`src/rtl/bk_pkg.sv`:
```
// Shared definitions for the Brent-Kung prefix adders: FSM states, log2 helper
// and the up/down-sweep index predicates that define the prefix tree.
package bk_pkg;

  typedef enum logic [1:0] {IDLE, UP, DOWN, DONE} bk_state_t;

  function automatic int bk_log2(input int n);
    int r;
    r = 0;
    for (int i = 0; i < 31; i++) begin
      if ((1 << i) < n) r = i + 1;
    end
    return r;
  endfunction

  // Up-sweep: bit j combines with j-2^lvl when j closes a block of 2^(lvl+1).
  function automatic logic bk_up_sel(input int j, input int lvl);
    return ((j + 1) % (1 << (lvl + 1))) == 0;
  endfunction

  // Down-sweep: fills the mid-block bits; j == 2^lvl-1 is already complete.
  function automatic logic bk_dn_sel(input int j, input int lvl);
    return (((j + 1) % (1 << (lvl + 1))) == (1 << lvl)) && (j > (1 << lvl));
  endfunction

endpackage

```
`src/rtl/carry_op.sv`:
```
// Brent-Kung prefix operator: (G,P)hi o (G,P)lo.
module carry_op (
  input  logic gh_i,
  input  logic ph_i,
  input  logic gl_i,
  input  logic pl_i,
  output logic g_o,
  output logic p_o
);

  assign g_o = gh_i | (ph_i & gl_i);
  assign p_o = ph_i & pl_i;

endmodule

```
`src/rtl/bk_iter_adder_ctrl.sv`:
```
// Iterative Brent-Kung adder: one rank of carry_op cells walks the up- and
// down-sweep trees level by level, with valid/ready on both sides.
module bk_iter_adder_ctrl
  import bk_pkg::*;
#(
  parameter int N = 8
) (
  input  logic         clk,
  input  logic         rst_n,
  input  logic         in_valid,
  output logic         in_ready,
  input  logic [N-1:0] a,
  input  logic [N-1:0] b,
  input  logic         cin,
  output logic         out_valid,
  input  logic         out_ready,
  output logic [N-1:0] sum,
  output logic         cout
);

  localparam int L  = bk_log2(N);
  localparam int LW = (L > 1) ? $clog2(L) : 1;

  bk_state_t      state_q, state_d;
  logic [LW-1:0]  lvl_q, lvl_d;
  logic [N-1:0]   g_q, g_d, p_q, p_d, po_q, po_d;
  logic           cin_q, cin_d;
  logic [N-1:0]   sum_q, sum_d;
  logic           cout_q, cout_d;
  logic           ov_q, ov_d;
  logic           ir_q, ir_d;

  logic [N-1:1]   sel, gl, pl, gc, pc;
  logic [N-1:0]   g_nx, p_nx;
  logic           accept;

  // Per-bit operand muxes: the low input and the enable depend on state/lvl.
  // NOTE: every always_comb output gets a default first so no latch is inferred.
  always_comb begin
    sel = '0;
    gl  = '0;
    pl  = '0;
    for (int j = 1; j < N; j++) begin
      for (int l = 0; l < L; l++) begin
        if (lvl_q == LW'(l)) begin
          if (state_q == UP   && bk_up_sel(j, l)) sel[j] = 1'b1;
          if (state_q == DOWN && bk_dn_sel(j, l)) sel[j] = 1'b1;
          if (j >= (1 << l)) begin
            gl[j] = g_q[j - (1 << l)];
            pl[j] = p_q[j - (1 << l)];
          end
        end
      end
    end
  end

  for (genvar j = 1; j < N; j++) begin : g_rank
    carry_op u_op (
      .gh_i (g_q[j]),
      .ph_i (p_q[j]),
      .gl_i (gl[j]),
      .pl_i (pl[j]),
      .g_o  (gc[j]),
      .p_o  (pc[j])
    );
  end

  always_comb begin
    g_nx[0] = g_q[0];
    p_nx[0] = p_q[0];
    for (int j = 1; j < N; j++) begin
      g_nx[j] = sel[j] ? gc[j] : g_q[j];
      p_nx[j] = sel[j] ? pc[j] : p_q[j];
    end
  end

  assign accept = in_valid && ir_q;

  always_comb begin
    state_d = state_q;
    lvl_d   = lvl_q;
    g_d     = g_q;
    p_d     = p_q;
    po_d    = po_q;
    cin_d   = cin_q;
    sum_d   = sum_q;
    cout_d  = cout_q;
    ov_d    = ov_q;
    unique case (state_q)
      IDLE: begin
        if (accept) begin
          po_d    = a ^ b;
          p_d     = a ^ b;
          g_d     = a & b;
          g_d[0]  = (a[0] & b[0]) | ((a[0] ^ b[0]) & cin);
          cin_d   = cin;
          lvl_d   = '0;
          state_d = UP;
        end
      end
      UP: begin
        g_d = g_nx;
        p_d = p_nx;
        if (lvl_q == LW'(L - 1)) begin
          lvl_d   = LW'(L - 2);
          state_d = DOWN;
        end else begin
          lvl_d = lvl_q + LW'(1);
        end
      end
      DOWN: begin
        g_d = g_nx;
        p_d = p_nx;
        if (lvl_q == '0) begin
          sum_d   = po_q ^ {g_nx[N-2:0], cin_q};
          cout_d  = g_nx[N-1];
          ov_d    = 1'b1;
          state_d = DONE;
        end else begin
          lvl_d = lvl_q - LW'(1);
        end
      end
      DONE: begin
        if (out_ready) begin
          ov_d    = 1'b0;
          state_d = IDLE;
        end
      end
      default: state_d = IDLE;
    endcase
  end

  // in_ready tracks the next state so it is low while reset is held.
  assign ir_d = (state_d == IDLE);

  // NOTE: sequential state uses non-blocking assignments only.
  // NOTE: the G/P working registers are reset too, so no stale tree survives a reset.
  always_ff @(posedge clk or negedge rst_n) begin
    if (!rst_n) begin
      state_q <= IDLE;
      lvl_q   <= '0;
      g_q     <= '0;
      p_q     <= '0;
      po_q    <= '0;
      cin_q   <= 1'b0;
      sum_q   <= '0;
      cout_q  <= 1'b0;
      ov_q    <= 1'b0;
      ir_q    <= 1'b0;
    end else begin
      state_q <= state_d;
      lvl_q   <= lvl_d;
      g_q     <= g_d;
      p_q     <= p_d;
      po_q    <= po_d;
      cin_q   <= cin_d;
      sum_q   <= sum_d;
      cout_q  <= cout_d;
      ov_q    <= ov_d;
      ir_q    <= ir_d;
    end
  end

  assign in_ready  = ir_q;
  assign out_valid = ov_q;
  assign sum       = sum_q;
  assign cout      = cout_q;

endmodule

```
`config.mk`:
```
export PLATFORM = ihp-sg13g2
export DESIGN_NAME = bk_iter_adder_ctrl
export DESIGN_NICKNAME = d
export VERILOG_FILES = /design/src/rtl/bk_pkg.sv /design/src/rtl/carry_op.sv /design/src/rtl/bk_iter_adder_ctrl.sv
export SDC_FILE = /design/constraint.sdc
export NUM_CORES = 1
export LEC_CHECK = 0
export ABC_AREA = 1
export ABC_CLOCK_PERIOD_IN_PS = 1800
export BUFFER_PORTS_ARGS = -buffer_cell sg13g2_buf_4
export CAP_MARGIN = 20
export CORE_ASPECT_RATIO = 0.8
export CORE_MARGIN = 22
export CORE_UTILIZATION = 45
export CTS_BUF_LIST = sg13g2_buf_16
export DETAILED_ROUTE_END_ITERATION = 10
export HOLD_SLACK_MARGIN = 0.02
export PLACE_DENSITY_LB_ADDON = 0.12
export SYNTH_ARGS = -nofsm -noshare
export SYNTH_HDL_FRONTEND = slang
export SYNTH_SLANG_ARGS = --single-unit
```
`constraint.sdc`:
```
create_clock -name clk -period 1.8 [get_ports clk]
set_clock_uncertainty 0.2 [all_clocks]
set_input_delay 0.27 -clock clk [delete_from_list [all_inputs] [get_ports clk]]
set_output_delay 0.27 -clock clk [all_outputs]
set_load 0.01 [all_outputs]
```
==> results of run 1 <==
[layer usage]
metal / wire (um) / vias up / share of wire / track usage
Metal2: 3942 / 953 / 0.48 / 0.1479
Metal4: 67 / 0 / 0.0082 / 0
Metal1: - / 1075 / - / -
Metal5: 0 / - / 0 / 0
Metal3: 4126 / 22 / 0.51 / 0.1094
[worst register-to-register path, stage by stage, from the launching register on]
cell	delay (ns)
dfrbpq_1	0.24
inv_2	0.06
nor2_2	0.05
nor2_1	0.09
nand2_1	0.17
inv_2	0.10
buf_1	0.21
nor2_1	0.07
a221oi_1	0.09
[cell type report]
cell class	count	area [um^2]	area share
multi-input cells	200	1744	0.3527
repair buffers	50	589.7	0.1193
flip-flops and latches	40	1960	0.3963
inverters	43	243.1	0.04917
clock buffers	9	408.2	0.08257
[metrics by stage]
stage	setup WS, ns	hold WS, ns
after floorplan	0.6719	0.07693
after global placement	0.3075	0.08459
final	0.3907	0.09053
after global routing	0.2808	0.1040
after CTS	0.3813	0.08369
after detailed placement	0.3159	0.08605
[power by group through the flow]
stage | clock network (mW) | logic [mW] | registers, mW
6_report | 1.01 | 1.34 | 2.02
5_1_grt | 1.05 | 1.52 | 2.06
4_1_cts | 1.02 | 1.35 | 2.02
3_5_place_dp | 0 | 1.34 | 2.02
3_3_place_gp | 0 | 1.33 | 2.03
2_1_floorplan | 0 | 0.870 | 1.99
[placed cells by master (no fill, tap or decap), types with 5 or more instances in the layout]
master    Yosys  layout
inv_2         5       5
buf_16        0       9
a22oi_1       7       7
o21ai_1      27      27
a21oi_1      20      20
nand3_1      31      31
nor2_2        7       7
dfrbpq_1     40      40
buf_1         3      18
nand2_1      72      72
buf_4         0      31
inv_1        38      38
or2_1         5       5
nor2_1       15      15
[worst max-delay path by stage]
stage / from / to / slack (ns)
final: state_q[1]$_DFF_PN0_ / lvl_q[0]$_DFFE_PN0P_ / 0.39
after global routing: state_q[0]$_DFF_PN0_ / p_q[7]$_DFFE_PN0P_ / 0.28
after CTS: state_q[1]$_DFF_PN0_ / lvl_q[0]$_DFFE_PN0P_ / 0.38
after detailed placement: in_valid / p_q[7]$_DFFE_PN0P_ / 0.32
after global placement: in_valid / p_q[7]$_DFFE_PN0P_ / 0.31
after floorplan: state_q[1]$_DFF_PN0_ / sum[3]$_DFFE_PN0P_ / 0.67
[registers in the layout, indices dropped and copies added (netlist names), 2 cells and up]
name,count
g_q,8
po_q,8
state_q,2
lvl_q,2
p_q,8
sum,8
[kinds of logic after synthesis]
group	synth area share
AOI/OAI and AO/OA	0.1322
xor gates and xnor gates	0.02175
buffers and inverters	0.07522
muxes	0.009063
and+or+nand+nor	0.2723
DFF	0.4894
==> qor.txt, run 1 <==
Initial DRC Count: 76
Post-CTS Setup Bufs: 0
fin nets: 365
Endpoint, Worst Hold: sum[4]$_DFFE_PN0P_
worst path cell trace: inv_2 -> nor2_2 -> nor2_1 -> nand2_1 -> inv_2 -> buf_1 -> nor2_1 -> a221oi_1
Final GP Congestion: 0.4930
fin util: 0.5656
# Max-Cap Violations: 0
Post-Syn Nets: 311
post-synthesis cell area: 0.004004 mm^2
via/cell ratio: 5.994
clock root buffer master: buf_16
CP Capture Type: flip-flop
cell area after layout: 0.004944 mm^2
cell count along the critical path: 8
layout cell share with drive strength beyond 1: 0.1550
Top delay family on crit path: simple AND/OR/NAND/NOR gates
Slew headroom: 0.9062
RR Startpoint: state_q[1]$_DFF_PN0_
Slowest cell on crit path: dfrbpq_1
Most used DFF post-synth: dfrbpq_1
height of the die: 128.4 um
Worst Reg-to-Reg Cells: 8
# resized after CTS: 0
most numerous cell in the Yosys netlist: nand2_1
Area Overhead vs Synth: 23.47%
Pins Over Slew Limit: 0
Tightest Hold Check Type: reg2reg
Cell Count, Final, Fillers Out: 342
crit path kind: reg2reg
clock sink count: 40
Ant. Diodes: 0
Max VDD drop: 8.587 mV
drc violations: 0
clock latency on the worst-skew pair: 0.16 ns
post-synth cell types: 23
power density over cell area: 883.6 mW/mm^2
Leak: 267.0 nW
Data required, critical path: 1.62 ns
max-fanout violation count: 0
Syn Inst Count: 290
hold path start: sum[4]$_DFFE_PN0P_
HPWL Detailed: 6.332 mm
Sw Share: 0.2958
Fmax: 709.6 MHz
sequential power share: 0.462
total gr overflow: 0
Clk pwr share: 0.232
# port buffers: 31
TritonCTS clock tree: built
via count: 2,050
Yosys reg bits: 40
htree depth: 3
endpoints failing setup: 0
RSZ-0062 raised after global routing: no
total power: 4.369 mW
Initial Utilization: 0.4581
internal power: 3.076 mW
Synth Area per Inst: 13.81 um^2
drt first pass iters: 4
pin count of the biggest net entering global routing: 9
Worst Path Max Fanout: 8
top cell type by total area after synthesis: dfrbpq_1
Synth warnings: 1
hold buffer count at CTS: 0
Hold Vio Cnt, Final: 0
Buf/Inv on CP: 3
Placed Cells: 333
top post-synthesis cells by area: dfrbpq_1, nand2_1, nand3_1
post-synth top area share: 0.4894
period utilization: 0.7829
Combinational Power Share: 0.307
hold path cells: 2
Post-DP Area: 0.004536 mm^2
die area: 0.01919 mm^2
DIE WIDTH: 149.5 um
RR Endpoint: lvl_q[0]$_DFFE_PN0P_
first-pass GRT wire length: 13.02 mm
initial antenna violation count: 0
row count: 22
status: finished, final reports clean
vias in the first global route: 2,109
WP data arrival: 1.23 ns
Max stage delay on crit path: 0.24 ns
Tapcells: 0
I/O pin count: 32
fill count: 498
switching pwr: 1.292 mW
startpoint type of the worst setup path: flip-flop
routed len/inst: 23.79 um
worst-margin pin slew: 0.2351 ns
antenna-violating nets left: 0
crit path time final: 1.409 ns
clk buf depth: 2
Post-Route WL: 8.136 mm
Reg clk slew, reported paths: 0.02 ns
Synth top cells by count: nand2_1, dfrbpq_1, inv_1
Num CTS Buffers: 9
Seq/Total Area, Yosys: 0.4894
core area: 0.008742 mm^2
flop2flop setup slack: 0.39 ns
GR Util All Layers: 0.06317
setup TNS: 0 ns
No activity file was read; power rests on OpenSTA's default activity.
==> run 2: changes to the inputs <==
--- a/config.mk
+++ b/config.mk
@@ -6,7 +6,7 @@
 export NUM_CORES = 1
 export LEC_CHECK = 0
 export ABC_AREA = 1
-export ABC_CLOCK_PERIOD_IN_PS = 1800
+export ABC_CLOCK_PERIOD_IN_PS = 1300
 export BUFFER_PORTS_ARGS = -buffer_cell sg13g2_buf_4
 export CAP_MARGIN = 20
 export CORE_ASPECT_RATIO = 0.8
==> constraint.sdc (replaced) <==
create_clock -name clk -period 1.3 [get_ports clk]
set_clock_uncertainty 0.2 [all_clocks]
set_input_delay 0.195 -clock clk [delete_from_list [all_inputs] [get_ports clk]]
set_output_delay 0.195 -clock clk [all_outputs]
set_load 0.01 [all_outputs]
==> qor.txt, run 2 (synthesized netlist as in run 1, its figures left out) <==
status: finished, final reports clean
fin nets: 394
Data required, critical path: 1.14 ns
fin util: 0.6052
Fmax: 799.3 MHz
height of the die: 128.4 um
Cell Count, Final, Fillers Out: 371
crit path kind: reg2reg
cell count along the critical path: 9
Worst Reg-to-Reg Cells: 9
Slew headroom: 0.9022
DIE WIDTH: 149.5 um
Slowest cell on crit path: dfrbpq_2
drc violations: 0
clock latency on the worst-skew pair: 0.16 ns
worst path cell trace: inv_2 -> nor2_2 -> inv_4 -> nor2_2 -> nand3_1 -> nand2_2 -> nand2_1 -> nand3_1 -> nand2_1
die area: 0.01919 mm^2
I/O pin count: 32
fill count: 492
max-fanout violation count: 0
power density over cell area: 1210 mW/mm^2
worst-margin pin slew: 0.2451 ns
Final GP Congestion: 0.4954
Buf/Inv on CP: 2
Area Overhead vs Synth: 32.13%
row count: 22
GR Util All Layers: 0.06328
Tightest Hold Check Type: in2reg
initial antenna violation count: 0
Worst Path Max Fanout: 5
RR Endpoint: sum[3]$_DFFE_PN0P_
clock sink count: 40
RR Startpoint: state_q[1]$_DFF_PN0_
routed len/inst: 22.90 um
via/cell ratio: 5.704
Initial Utilization: 0.4581
Top delay family on crit path: simple AND/OR/NAND/NOR gates
leading cell type in the layout, fill and taps excluded: nand2_1
Tapcells: 0
clk buf depth: 2
Hold Vio Cnt, Final: 0
total gr overflow: 0
CP startpoint: state_q[1]$_DFF_PN0_
antenna-violating nets left: 0
crit path time final: 1.251 ns
Num CTS Buffers: 9
core area: 0.008742 mm^2
Leak: 247.5 nW
Reg clk slew, reported paths: 0.02 ns
Initial DRC Count: 117
clock root buffer master: buf_16
via count: 2,116
Pins Over Slew Limit: 0
flop2flop setup slack: 0.05 ns
drt first pass iters: 4
startpoint type of the worst setup path: flip-flop
period utilization: 0.9624
Post-Route WL: 8.495 mm
RSZ-0062 raised after global routing: yes
first-pass GRT wire length: 12.97 mm
Max stage delay on crit path: 0.21 ns
most frequent cells in the layout: nand2_1, inv_1, buf_1, dfrbpq_1, buf_4
pin count of the biggest net entering global routing: 9
vias in the first global route: 2,195
# Max-Cap Violations: 0
Placed Cells: 347
TritonCTS clock tree: built
layout cell share with drive strength beyond 1: 0.1914
CP Capture Point: sum[3]$_DFFE_PN0P_
CP Capture Type: flip-flop
Ant. Diodes: 0
htree depth: 3
HPWL Detailed: 6.584 mm
endpoints failing setup: 0
Max VDD drop: 9.586 mV
# port buffers: 31
WP data arrival: 1.09 ns
run 2: cell count changes in the layout (fill, tap and decap cells not counted), sizes merged:
cell         previous run  this run
buf                    59        87
dlygate4sd3             0         1
run 2: per-stage QoR:
stage	hold WS (ns)	setup TNS [ns]	power, mW	area [um^2]	setup WS [ns]
after floorplan	0.07693	0	3.956	4004	0.1719
after global placement	0.08713	0	4.852	4697	0.007784
after detailed placement	0.09029	-0.05757	4.864	4697	-0.03298
after CTS	0.05200	0	6.289	5126	0.01015
after global routing	0.07895	-0.2230	6.768	5291	-0.06137
final	0.08004	0	6.402	5291	0.04892
run 2: layer usage:
| metal | track usage | routed length, um | up-vias |
|---|---|---|---|
| Metal1 | - | - | 1134 |
| Metal5 | 0 | 0 | - |
| Metal3 | 0.1148 | 4066 | 43 |
| Metal4 | 0 | 219 | 0 |
| Metal2 | 0.1412 | 4209 | 939 |
run 2: final cells by class:
| cell class | instances | area, um^2 | share of cell area |
|---|---|---|---|
| flip-flops and latches | 40 | 1967 | 0.3717 |
| inverters | 43 | 246.8 | 0.04664 |
| repair buffers | 79 | 903.6 | 0.1708 |
| multi-input cells | 200 | 1765 | 0.3337 |
| clock buffers | 9 | 408.2 | 0.07716 |
run 2: timing repair:
action | 4_1_cts | 5_1_grt
pin swaps | 0 | 11
hold buffers | 1 | 0
gates resized for setup | 2 | 12
setup buffers | 0 | 14
setup endpoints to repair | 7 | 25
hold endpoints to repair | 1 | 0
run 2: how the worst min path moves through the flow:
stage	slack (ns)	end	depth (start not counted)	from
6_report	0.08	state_q[0]$_DFF_PN0_	4	out_ready
5_1_grt	0.08	p_q[4]$_DFFE_PN0P_	4	b[4]
4_1_cts	0.05	state_q[0]$_DFF_PN0_	4	out_ready
3_5_place_dp	0.09	sum[7]$_DFFE_PN0P_	2	sum[7]$_DFFE_PN0P_
3_3_place_gp	0.09	sum[5]$_DFFE_PN0P_	2	sum[5]$_DFFE_PN0P_
2_1_floorplan	0.08	p_q[6]$_DFFE_PN0P_	2	p_q[6]$_DFFE_PN0P_
run 2: worst reg2reg max path, stage by stage (launching register included):
cell      delay [ns]
dfrbpq_2        0.21
inv_2           0.04
nor2_2          0.11
inv_4           0.06
nor2_2          0.12
nand3_1         0.17
nand2_2         0.08
nand2_1         0.06
nand3_1         0.05
nand2_1         0.04
run 2: where the power goes:
part	total, mW	switching, mW	internal [mW]
Sequential	2.79	0.265	2.52
Clock	1.39	0.385	1.00
Combinational	2.23	1.22	1.00
Total	6.40	1.87	4.53
